==> config.mk <==
export PLATFORM = ihp-sg13g2
export DESIGN_NAME = conv_window_gen
export DESIGN_NICKNAME = d
export VERILOG_FILES = /design/src/rtl/conv_window_gen.sv
export SDC_FILE = /design/constraint.sdc
export NUM_CORES = 1
export LEC_CHECK = 0
export BUFFER_PORTS_ARGS = -buffer_cell sg13g2_buf_2
export CAP_MARGIN = 40
export CORE_UTILIZATION = 30
export CTS_BUF_LIST = sg13g2_buf_8 sg13g2_buf_16
export DETAILED_ROUTE_END_ITERATION = 6
export PLACE_DENSITY = 0.44
export SETUP_SLACK_MARGIN = 0.15
export SKIP_CTS_REPAIR_TIMING = 1
export SYNTH_ARGS = -nofsm -noshare
export SYNTH_HDL_FRONTEND = slang
export SYNTH_SLANG_ARGS = --single-unit
==> constraint.sdc <==
create_clock -name rd_clk -period 2.3 [get_ports rd_clk]
set_input_delay 0.69 -clock rd_clk [delete_from_list [all_inputs] [get_ports rd_clk]]
set_output_delay 0.69 -clock rd_clk [all_outputs]
set_load 0.01 [all_outputs]
==> src/rtl/conv_window_gen.sv <==
// conv_window_gen
//   Streaming 3x3 sliding-window generator. Raster-order pixels arrive on a
//   valid/ready handshake. Two line buffers keep the previous two rows, and a
//   3x3 column shift register assembles the window. One registered window is
//   presented per valid-padding output position (no edge fill).
//
// Ports
//   rd_clk      read-domain clock, rising edge
//   rd_rst      synchronous active-high reset
//   in_valid    upstream pixel valid
//   in_data     pixel value (DATA_WIDTH)
//   in_ready    block accepts a pixel this cycle
//   win_valid   win_data holds a valid window
//   win_ready   downstream accepts the window
//   win_data    9 pixels, element (r,c) at [DATA_WIDTH*(3*r+c) +: DATA_WIDTH],
//               r=0 oldest row, c=0 leftmost column
//   frame_done  one-cycle pulse after the last window of a frame is accepted
module conv_window_gen #(
    parameter int DATA_WIDTH = 16,
    parameter int IMG_WIDTH  = 32,
    parameter int IMG_HEIGHT = 32
) (
    input  logic                    rd_clk,
    input  logic                    rd_rst,
    input  logic                    in_valid,
    input  logic [DATA_WIDTH-1:0]   in_data,
    output logic                    in_ready,
    output logic                    win_valid,
    input  logic                    win_ready,
    output logic [9*DATA_WIDTH-1:0] win_data,
    output logic                    frame_done
);

    localparam int COL_W     = $clog2(IMG_WIDTH);
    localparam int ROW_W     = $clog2(IMG_HEIGHT);
    localparam int WIN_TOTAL = (IMG_HEIGHT - 2) * (IMG_WIDTH - 2);
    localparam int CNT_W     = $clog2(WIN_TOTAL + 1);

    localparam logic [COL_W-1:0] COL_LAST = COL_W'(IMG_WIDTH - 1);
    localparam logic [ROW_W-1:0] ROW_LAST = ROW_W'(IMG_HEIGHT - 1);
    localparam logic [COL_W-1:0] COL_MIN  = COL_W'(2);
    localparam logic [ROW_W-1:0] ROW_MIN  = ROW_W'(2);
    localparam logic [CNT_W-1:0] CNT_LAST = CNT_W'(WIN_TOTAL - 1);

    logic [COL_W-1:0]        col_r;
    logic [ROW_W-1:0]        row_r;
    logic [CNT_W-1:0]        win_cnt_r;
    logic [DATA_WIDTH-1:0]   lb_top_r [IMG_WIDTH];
    logic [DATA_WIDTH-1:0]   lb_mid_r [IMG_WIDTH];
    logic [9*DATA_WIDTH-1:0] shift_r;
    logic [9*DATA_WIDTH-1:0] win_data_r;
    logic                    win_valid_r;
    logic                    frame_done_r;

    logic                    in_accept_s;
    logic                    out_fire_s;
    logic                    win_load_s;
    logic [DATA_WIDTH-1:0]   top_rd_s;
    logic [DATA_WIDTH-1:0]   mid_rd_s;
    logic [9*DATA_WIDTH-1:0] shift_next_s;

    // The single output entry frees up in the same cycle it is consumed.
    assign in_ready    = !win_valid_r || win_ready;
    assign in_accept_s = in_valid && in_ready;
    assign out_fire_s  = win_valid_r && win_ready;
    assign win_load_s  = in_accept_s && (row_r >= ROW_MIN) && (col_r >= COL_MIN);
    assign top_rd_s    = lb_top_r[col_r];
    assign mid_rd_s    = lb_mid_r[col_r];

    assign win_valid  = win_valid_r;
    assign win_data   = win_data_r;
    assign frame_done = frame_done_r;

    // Shift the window one column left and insert the new right-hand column.
    always_comb begin
        shift_next_s = shift_r;
        for (int r = 0; r < 3; r++) begin
            shift_next_s[DATA_WIDTH*(3*r+0) +: DATA_WIDTH] = shift_r[DATA_WIDTH*(3*r+1) +: DATA_WIDTH];
            shift_next_s[DATA_WIDTH*(3*r+1) +: DATA_WIDTH] = shift_r[DATA_WIDTH*(3*r+2) +: DATA_WIDTH];
        end
        shift_next_s[DATA_WIDTH*2 +: DATA_WIDTH] = top_rd_s;
        shift_next_s[DATA_WIDTH*5 +: DATA_WIDTH] = mid_rd_s;
        shift_next_s[DATA_WIDTH*8 +: DATA_WIDTH] = in_data;
    end

    // Raster position of the next pixel to be accepted.
    always_ff @(posedge rd_clk) begin
        if (rd_rst) begin
            col_r <= '0;
            row_r <= '0;
        end else if (in_accept_s) begin
            if (col_r == COL_LAST) begin
                col_r <= '0;
                if (row_r == ROW_LAST) begin
                    row_r <= '0;
                end else begin
                    row_r <= row_r + ROW_W'(1);
                end
            end else begin
                col_r <= col_r + COL_W'(1);
            end
        end else begin
            col_r <= col_r;
            row_r <= row_r;
        end
    end

    // Line buffers: contents persist across frames; rows 0-1 of each frame
    // never reach a window, so stale data from the previous frame is masked.
    always_ff @(posedge rd_clk) begin
        if (in_accept_s && !rd_rst) begin
            lb_top_r[col_r] <= mid_rd_s;
            lb_mid_r[col_r] <= in_data;
        end
    end

    // Column shift register; not cleared at row start since no window is
    // emitted until two fresh columns of the current row have entered.
    always_ff @(posedge rd_clk) begin
        if (rd_rst) begin
            shift_r <= '0;
        end else if (in_accept_s) begin
            shift_r <= shift_next_s;
        end else begin
            shift_r <= shift_r;
        end
    end

    // Output entry: a new window overrides the one being consumed this cycle.
    always_ff @(posedge rd_clk) begin
        if (rd_rst) begin
            win_valid_r <= 1'b0;
            win_data_r  <= '0;
        end else if (win_load_s) begin
            win_valid_r <= 1'b1;
            win_data_r  <= shift_next_s;
        end else if (out_fire_s) begin
            win_valid_r <= 1'b0;
            win_data_r  <= win_data_r;
        end else begin
            win_valid_r <= win_valid_r;
            win_data_r  <= win_data_r;
        end
    end

    // Count accepted windows; pulse frame_done after the final one.
    always_ff @(posedge rd_clk) begin
        if (rd_rst) begin
            win_cnt_r    <= '0;
            frame_done_r <= 1'b0;
        end else if (out_fire_s) begin
            if (win_cnt_r == CNT_LAST) begin
                win_cnt_r    <= '0;
                frame_done_r <= 1'b1;
            end else begin
                win_cnt_r    <= win_cnt_r + CNT_W'(1);
                frame_done_r <= 1'b0;
            end
        end else begin
            win_cnt_r    <= win_cnt_r;
            frame_done_r <= 1'b0;
        end
    end

endmodule
==> results of run 1 <==
==> worst min-delay path, cell delays in order, from the launching register on <==
cell	delay, ns
dfrbpq_1	0.17
nand2_1	0.04
o21ai_1	0.04
==> metrics by stage <==
step / total power, mW / hold WS (ns) / cells
floorplan: 35.40 / 0.2600 / 6187
CTS: 57.42 / 0.2810 / 6892
global route: 58.74 / 0.2914 / 6894
detailed placement: 36.64 / 0.2741 / 6678
finish: 57.07 / 0.2784 / 6894
global placement: 36.64 / 0.2703 / 6675
==> worst paths after layout <==
kind                                      start              end
worst max-delay path                  win_ready  lb_mid_r[10][5]
worst min-delay path            lb_top_r[28][5]  lb_top_r[28][5]
worst max register to register         register  lb_top_r[16][2]
worst min register to register  lb_top_r[28][5]  lb_top_r[28][5]
==> per-layer routing <==
layer	global-route usage	wire, µm	vias to the layer above
Metal1	-	-	20906
Metal2	0.1773	130700	18246
Metal3	0.1346	120000	200
Metal4	0.00001973	1089	4
Metal5	0	37	-
==> flip-flops by register name, indices dropped and copies added, names as in the netlist, named ones only <==
signal and count:
col_r 5, row_r 5, lb_top_r 512, win_data 144, win_cnt_r 10, win_valid 1
frame_done 1, shift_r 96, lb_mid_r 512
==> cell usage in the layout (no fill, tap or decap), types with 125 or more instances in the layout <==
| master | instances |
|---|---|
| mux2_1 | 546 |
| buf_2 | 329 |
| dfrbpq_1 | 1287 |
| buf_16 | 218 |
| o21ai_1 | 688 |
| buf_1 | 498 |
| nand2_1 | 986 |
| a21oi_1 | 196 |
| mux4_1 | 221 |
| buf_4 | 125 |
| tiehi | 1291 |
==> cells by family (layout without fill, tap and decap cells) <==
logic type | Yosys count | after routing | share of synthesized area
other | 1 | 1291 | 0.00006543
multiplexers | 767 | 767 | 0.1652
AO/OA/AOI/OAI | 909 | 909 | 0.07514
flip-flops | 1291 | 1291 | 0.5702
buffers and inverters | 540 | 1247 | 0.08911
XOR/XNOR | 19 | 19 | 0.002486
AND/OR/NAND/NOR | 1370 | 1370 | 0.09782
==> final cells by class <==
| class | instances | area (µm²) | area share |
|---|---|---|---|
| Timing Repair Buffer | 1024 | 10200 | 0.07822 |
| Sequential cell | 1291 | 63250 | 0.4851 |
| Multi-Input combinational cell | 3065 | 37790 | 0.2899 |
| Clock buffer | 214 | 9707 | 0.07445 |
| Inverter | 9 | 61.69 | 0.0004731 |
| Tie cell | 1291 | 9370 | 0.07186 |
==> power by group <==
group | internal (mW) | switching [mW]
Clock | 13.5 | 7.17
Combinational | 1.83 | 2.35
Sequential | 31.8 | 0.382
==> flow_summary_export.csv, run 1 <==
group,metric,value,unit
placement,place_hpwl,194.8,mm
die,core,367500,µm²
route,drtIter0Drc,1484,
synth,ys_top_cells_by_count,"dfrbpq_1, nand2_1, o21ai_1",
final_layout,utilization,0.3548,
global_routing,grt_pass1_wl,357.8,mm
synth,netlist.top_cell.by_area,"dfrbpq_1",
setup_path,slowest_delay,0.30,ns
placement,place_ws,-0.2133,ns
timing,fin_crit_sh,0.8814,
die,nWellTaps,0,
placement,routabilityCongestion,0.4503,
synth,synth.distinct_cells,38,
status,violations,"fanout limit",
setup_path,startpoint_type,"input port",
setup_path,critical_path_buf_inv_count,7,
setup_path,worstSetupPathDepth,12,
die,die_w,643.1,µm
min_path,hold_path_class,"register to register",
timing,rsz0062_at_grt,"false",
placement,place_area,120600,µm²
timing,period_needed,2.027,ns
global_routing,grt_pass1_vias,42322,
global_routing,gr-usage-all-layers,0.07723,
route,drc,0,
synth,yosysSeqAreaShare,0.5702,
final_layout,nNetsFinal,6913,
final_layout,area_growth,17.54,%
timing,worst_pin_slew,0.4691,ns
timing,maxSlewViolCount,0,
final_layout,drive_above_1_share,0.1150,
route,vias_per_cell,5.709,
synth,syn_area_per_cell,22.65,µm²
final_layout,n_antenna_cell,0,
min_path,holdPathStages,2,
setup_path,path_max_fanout,8,
synth,synth_warnings,1,
synth,synth_top_area_share,0.5702,
synth,synthFlopType,"dfrbpq_1",
run,cap_viol_max_count,0,
clock_tree,cts.sinks,1291,
die,dieArea,413500,µm²
setup_path,crit_arrival,2.35,ns
placement,io_buffer_count,166,
clock_tree,cts_made_buffers,211,
global_routing,antenna_found_initial,5,
timing,report.final.hold_viol_count,0,
clock_tree,cts_buffer_depth,4,
global_routing,grt_max_degree,17,
timing,finalSetupTns,0,ns
pwr,ir_worst_vdd,19.90,mV
global_routing,gr-total-overflow,0,
setup_path,required,2.62,ns
clock_tree,path_clk_slew,0.03,ns
synth,syn_area,110900,µm²
pwr,leakagePower,15590,nW
clock_tree,cts_tree,"done",
synth,synth_most_common_cell,"dfrbpq_1",
clock_tree,htreeDepth,5,
setup_path,reg2regPathDepth,9,
timing,fin_skew,0.01483,ns
die,ios,167,
status,status,"finished, violations left",
setup_path,crit_chain,"buf_2, nand2b_2, nand3_1, buf_2, nor3_2, buf_2, nand2_1, buf_2, buf_8, buf_1, buf_1, mux2_1",
setup_path,worstSetupEndpointType,"register",
clock_tree,ctsRootBufferMaster,"buf_16",
timing,fanout_violations,1,
die,start_util,0.3018,
timing,finalSetupViolCount,0,
synth,synthCells,4897,
route,ant_nets,0,
setup_path,cp_slowest_cell,"buf_1",
timing,setup_ws,0.2729,ns
synth,ys_ff_latch,1291,
route,wl,251.8,mm
final_layout,design_area,130400,µm²
synth,ys_top_cells_by_area,"dfrbpq_1, mux2_1, mux4_1",
die,die_h,643.1,µm
setup_path,setup.worst_path.class,"input port to register",
route,wl_per_cell,36.53,µm
final_layout,fillCellCount,22840,
timing,slew-limit-headroom,0.8129,
route,first_pass_iters,4,
setup_path,cpMostUsedCell,"buf_2",
route,vias,39356,
setup_path,crit_family,"buffers and inverters",
timing,fmax,0.4933,GHz
setup_path,reg2reg_slack,0.29,ns
pwr,p_per_area,437.7,nW/µm²
clock_tree,clk_latency,0.45,ns
die,num_rows,160,
(Power assumes the default switching activity.)
==> run 2: changes to the inputs <==
--- a/config.mk
+++ b/config.mk
@@ -11,6 +11,7 @@
 export CTS_BUF_LIST = sg13g2_buf_8 sg13g2_buf_16
 export DETAILED_ROUTE_END_ITERATION = 6
 export PLACE_DENSITY = 0.44
+export REMOVE_ABC_BUFFERS = 1
 export SETUP_SLACK_MARGIN = 0.15
 export SKIP_CTS_REPAIR_TIMING = 1
 export SYNTH_ARGS = -nofsm -noshare
==> run 2 against run 1 <==
  * The run still ends with fanout limit unresolved
  * Global-route usage increased by 0.063 points
  * Core utilization increased by 0.20 points
  * First-iteration DRC count decreased by 2.1%
  * Die area unchanged
  * Non-clock buffer count increased by 17
  * Clock-buffer cell count unchanged
  * Largest cell class unchanged
  * Register-to-register slack about the same
  * Maximum frequency increased by 1.5%
  * Critical endpoint is now lb_top_r[3][8]
  * Worst setup slack improved by 0.030 ns
  * Worst hold slack about the same
  * Critical path depth decreased by 1
  * Flip-flop and latch count unchanged
==> flow_summary_export.csv, run 2 (same netlist as run 1, synthesis figures left out) <==
group,metric,value,unit
setup_path,crit_arrival,2.31,ns
timing,report.final.hold_viol_count,0,
setup_path,path_max_fanout,8,
global_routing,grt_max_degree,17,
route,drtIter0Drc,1453,
setup_path,reg2reg_slack,0.30,ns
run,cap_viol_max_count,0,
timing,slew-limit-headroom,0.7796,
status,status,"finished, violations left",
route,wl_metal2,129.1,mm
timing,maxSlewViolCount,0,
route,metal3_length,123.6,mm
global_routing,gr-usage-all-layers,0.07787,
route,wl,254.1,mm
die,die_w,643.1,µm
setup_path,r2r_end,"lb_top_r[3][8]",
min_path,min-delay-start,"lb_top_r[26][15]",
clock_tree,cts.sinks,1291,
die,core,367500,µm²
global_routing,gr-total-overflow,0,
clock_tree,cts_tree,"done",
final_layout,drive_above_1_share,0.1256,
clock_tree,cts_made_buffers,211,
setup_path,startpoint_type,"register",
status,violations,"fanout limit",
timing,fmax,0.5008,GHz
setup_path,cp_slowest_cell,"mux4_1",
placement,dp_cells,6692,
route,vias,39093,
clock_tree,clk_latency,0.45,ns
global_routing,grt_pass1_vias,42405,
global_routing,grt_pass1_wl,359.9,mm
min_path,min_to,"lb_top_r[26][15]",
timing,rsz0062_at_grt,"true",
setup_path,setup.worst_path.class,"register to register",
final_layout,utilization,0.3568,
clock_tree,ctsRootBufferMaster,"buf_16",
final_layout,area_growth,18.21,%
die,num_rows,160,
timing,fin_crit_sh,0.8682,
timing,worst_pin_slew,0.5527,ns
clock_tree,path_clk_slew,0.03,ns
final_layout,nNetsFinal,6930,
route,vias_per_cell,5.656,
placement,routabilityCongestion,0.4471,
timing,finalSetupViolCount,0,
placement,place_hpwl,194.1,mm
die,start_util,0.3018,
min_path,hold_path_class,"register to register",
route,wl_per_cell,36.76,µm
setup_path,reg2regPathDepth,11,
route,ant_nets,0,
min_path,holdPathStages,2,
die,ios,167,
setup_path,required,2.61,ns
route,route.metal4.wl,1.330,mm
pwr,p_per_area,435.2,nW/µm²
timing,fanout_violations,1,
setup_path,worstSetupEndpointType,"register",
global_routing,antenna_found_initial,6,
pwr,ir_worst_vdd,20.89,mV
final_layout,final_cell_mix,"tiehi, dfrbpq_1, nand2_1",
clock_tree,cts_buffer_depth,4,
timing,period_needed,1.997,ns
clock_tree,htreeDepth,5,
timing,fin_skew,0.02100,ns
placement,io_buffer_count,166,
final_layout,final_common_cell,"tiehi",
route,drc,0,
pwr,leakagePower,15530,nW
die,dieArea,413500,µm²
setup_path,slowest_delay,0.27,ns
final_layout,finalNonFillerCells,6912,
setup_path,crit_chain,"buf_8, buf_2, buf_1, buf_1, o21ai_1, mux4_1, nand2_1, nand4_1, buf_4, buf_2, o21ai_1",
die,nWellTaps,0,
die,die_h,643.1,µm
route,first_pass_iters,4,
## run 2: cell count changes in the layout (fill, tap and decap cells not counted), sizes merged
| cell | change |
|---|---|
| antennanp | +1 |
| buf | +17 |
## run 2: final cells by class
class,instances,area (µm²)
Clock buffer,214,9707
Multi-Input combinational cell,3065,37810
Sequential cell,1291,63250
Inverter,9,61.69
Antenna cell,1,5.443
Tie cell,1291,9370
Timing Repair Buffer,1041,10920
Fill cell,22984,236400
## run 2: worst max-delay path, delay by kind of cell, from the launching register on
kind / cells / cell delay [ns]
mux: 1 / 0.27
flops: 1 / 0.25
compound gates: 2 / 0.23
simple gates: 2 / 0.19
buf+inv: 6 / 0.90
## run 2: layer usage
metal	global-route usage	vias up	share of wire
Metal1	-	20952	-
Metal2	0.1738	17931	0.51
Metal3	0.1397	204	0.49
Metal4	0	6	0.0052
Metal5	0.00007318	-	0.00037
## run 2: metrics by stage
stage               power (mW)   TNS, ns  hold WS [ns]  cell area (µm²)  setup slack [ns]
floorplan                35.03  -3839.83        0.2604           110500            -6.092
global placement         36.54   -0.4162        0.2702           121200          -0.05382
detailed placement       36.54   -0.8579        0.2732           121200          -0.07724
CTS                      57.35   -0.1926        0.2644           131000          -0.03818
global route             58.73         0        0.2591           131100            0.1332
finish                   57.07         0        0.2779           131100            0.3030
## run 2: worst max path at each step
| stage | slack (ns) | depth (start not counted) | endpoint |
|---|---|---|---|
| CTS | -0.04 | 12 | lb_top_r[26][9] |
| global route | 0.13 | 13 | lb_top_r[26][9] |
| detailed placement | -0.08 | 12 | lb_top_r[18][3] |
| floorplan | -6.09 | 4 | win_data[89] |
| finish | 0.30 | 11 | lb_top_r[3][8] |
| global placement | -0.05 | 10 | lb_mid_r[18][5] |
## run 2: where the power goes
part	internal (mW)	switching (mW)
Sequential	31.8	0.372
Combinational	1.86	2.30
Clock	13.5	7.21
==> run 3: changes to the inputs <==
==> constraint.sdc (replaced) <==
create_clock -name rd_clk -period 2.45 [get_ports rd_clk]
set_input_delay 0.735 -clock rd_clk [delete_from_list [all_inputs] [get_ports rd_clk]]
set_output_delay 0.735 -clock rd_clk [all_outputs]
set_load 0.01 [all_outputs]
==> run 3 against run 2 <==
  * The flow still finishes with violations (fanout limit)
  * Wire length decreased by 0.59%
  * Core utilization decreased by 0.27 points
  * Non-clock buffer count decreased by 31
  * Combinational power decreased by 8.4%
  * Maximum frequency decreased by 5.7%
  * Sequential share of layout area increased by 0.36 points
  * Power decreased by 6.2%
  * Die area unchanged
  * Sequential power decreased by 6%
  * Via count increased by 0.56%
  * Global-route usage decreased by 0.060 points
==> flow_summary_export.csv, run 3 (same netlist as run 1, synthesis figures left out) <==
group,metric,value,unit
setup_path,reg2regPathDepth,9,
clock_tree,htreeDepth,5,
timing,setup_ws,0.3313,ns
placement,routabilityCongestion,0.4507,
route,wl_per_cell,36.71,µm
setup_path,required,2.76,ns
route,first_pass_iters,4,
clock_tree,cts_tree,"done",
route,drtIter0Drc,1504,
clock_tree,cts_made_buffers,211,
pwr,p_per_area,411.3,nW/µm²
final_layout,area_growth,17.33,%
final_layout,finalNonFillerCells,6880,
status,status,"finished, violations left",
die,die_w,643.1,µm
route,vias,39310,
clock_tree,path_clk_slew,0.03,ns
die,die_h,643.1,µm
pwr,p_total,53.53,mW
timing,worst_pin_slew,0.5352,ns
timing,report.final.hold_viol_count,0,
die,dieArea,413500,µm²
clock_tree,ctsRootBufferMaster,"buf_16",
timing,slew-limit-headroom,0.7866,
pwr,leakagePower,15580,nW
placement,dp_cells,6666,
final_layout,final_cell_mix,"tiehi, dfrbpq_1, nand2_1",
timing,rsz0062_at_grt,"true",
clock_tree,cts.sinks,1291,
die,nWellTaps,0,
setup_path,startpoint_type,"register",
route,vias_per_cell,5.714,
setup_path,crit_arrival,2.43,ns
global_routing,grt_pass1_vias,42153,
placement,place_ws,0.07554,ns
timing,fin_skew,0.01715,ns
global_routing,antenna_found_initial,5,
die,ios,167,
clock_tree,cts_buffer_depth,4,
setup_path,path_max_fanout,8,
route,ant_nets,0,
timing,fin_crit_sh,0.8648,
placement,io_buffer_count,166,
timing,fanout_violations,1,
setup_path,reg2reg_slack,0.33,ns
timing,maxSlewViolCount,0,
global_routing,gr-usage-all-layers,0.07726,
clock_tree,clk_latency,0.45,ns
placement,place_hpwl,191.5,mm
final_layout,drive_above_1_share,0.1150,
setup_path,r2r_end,"lb_top_r[21][10]",
setup_path,setup.worst_path.class,"register to register",
setup_path,worstSetupEndpointType,"register",
status,violations,"fanout limit",
timing,finalSetupViolCount,0,
route,drc,0,
global_routing,grt_pass1_wl,356.8,mm
timing,fmax,0.4720,GHz
setup_path,crit_path_end,"lb_top_r[21][10]",
timing,period_needed,2.119,ns
min_path,hold_path_class,"register to register",
die,start_util,0.3018,
run,cap_viol_max_count,0,
final_layout,final_common_cell,"tiehi",
final_layout,n_antenna_cell,0,
pwr,ir_worst_vdd,20.07,mV
final_layout,nNetsFinal,6899,
global_routing,grt_max_degree,17,
timing,finalSetupTns,0,ns
global_routing,gr-total-overflow,0,
die,core,367500,µm²
route,wl,252.6,mm
die,num_rows,160,
-- run 3: changes by cell type in the layout (fill, tap and decap cells not counted), moves of 3 or more --
cell,change
buf_16,-3
buf_4,-47
buf_1,+45
buf_8,-16
buf_2,-10
-- run 3: stage by stage --
step	area [µm²]	hold WS, ns	utilization
2_1_floorplan	110500	0.2604	-
3_3_place_gp	120400	0.2688	0.3276
3_5_place_dp	120400	0.2741	0.3277
4_1_cts	130100	0.2816	0.3541
5_1_grt	130100	0.2887	0.3541
6_report	130100	0.2786	0.3541
-- run 3: worst min-delay path by stage --
stage | from | endpoint | cells after the start
after floorplan | lb_top_r[13][4] | lb_top_r[13][4] | 2
after global placement | lb_top_r[26][13] | lb_top_r[26][13] | 2
after detailed placement | lb_top_r[26][1] | lb_top_r[26][1] | 2
after CTS | lb_top_r[31][3] | lb_top_r[31][3] | 2
after global routing | lb_top_r[27][13] | lb_top_r[27][13] | 2
final | lb_top_r[18][4] | lb_top_r[18][4] | 2
-- run 3: final cells by class --
type                       instances  area, µm²
fill                           23001     237400
sequential                      1291      63250
multi-input combinational       3065      37790
timing repair buffer            1010       9965
clock buffer                     214       9707
tie                             1291       9370
inverter                           9      61.69
-- run 3: power breakdown --
part           total [mW]  internal, mW  switching (mW)
clock network        19.5          12.7            6.81
registers            30.2          29.8           0.355
logic                3.81          1.70            2.11
total                53.5          44.2            9.27
-- run 3: layer usage --
| metal | track usage | up-vias | wire (µm) |
|---|---|---|---|
| Metal4 | 0.0002071 | 8 | 2124 |
| Metal2 | 0.1742 | 18174 | 129100 |
| Metal1 | - | 20878 | - |
| Metal5 | 0 | - | 45 |
| Metal3 | 0.1370 | 250 | 121300 |
-- run 3: worst max-delay path: stages (launching register included) --
cell and delay [ns]:
dfrbpq_1 0.22, buf_8 0.13, buf_8 0.09, buf_1 0.20, mux4_1 0.29, mux2_1 0.15
a221oi_1 0.29, or4_1 0.24, buf_1 0.26, o21ai_1 0.12
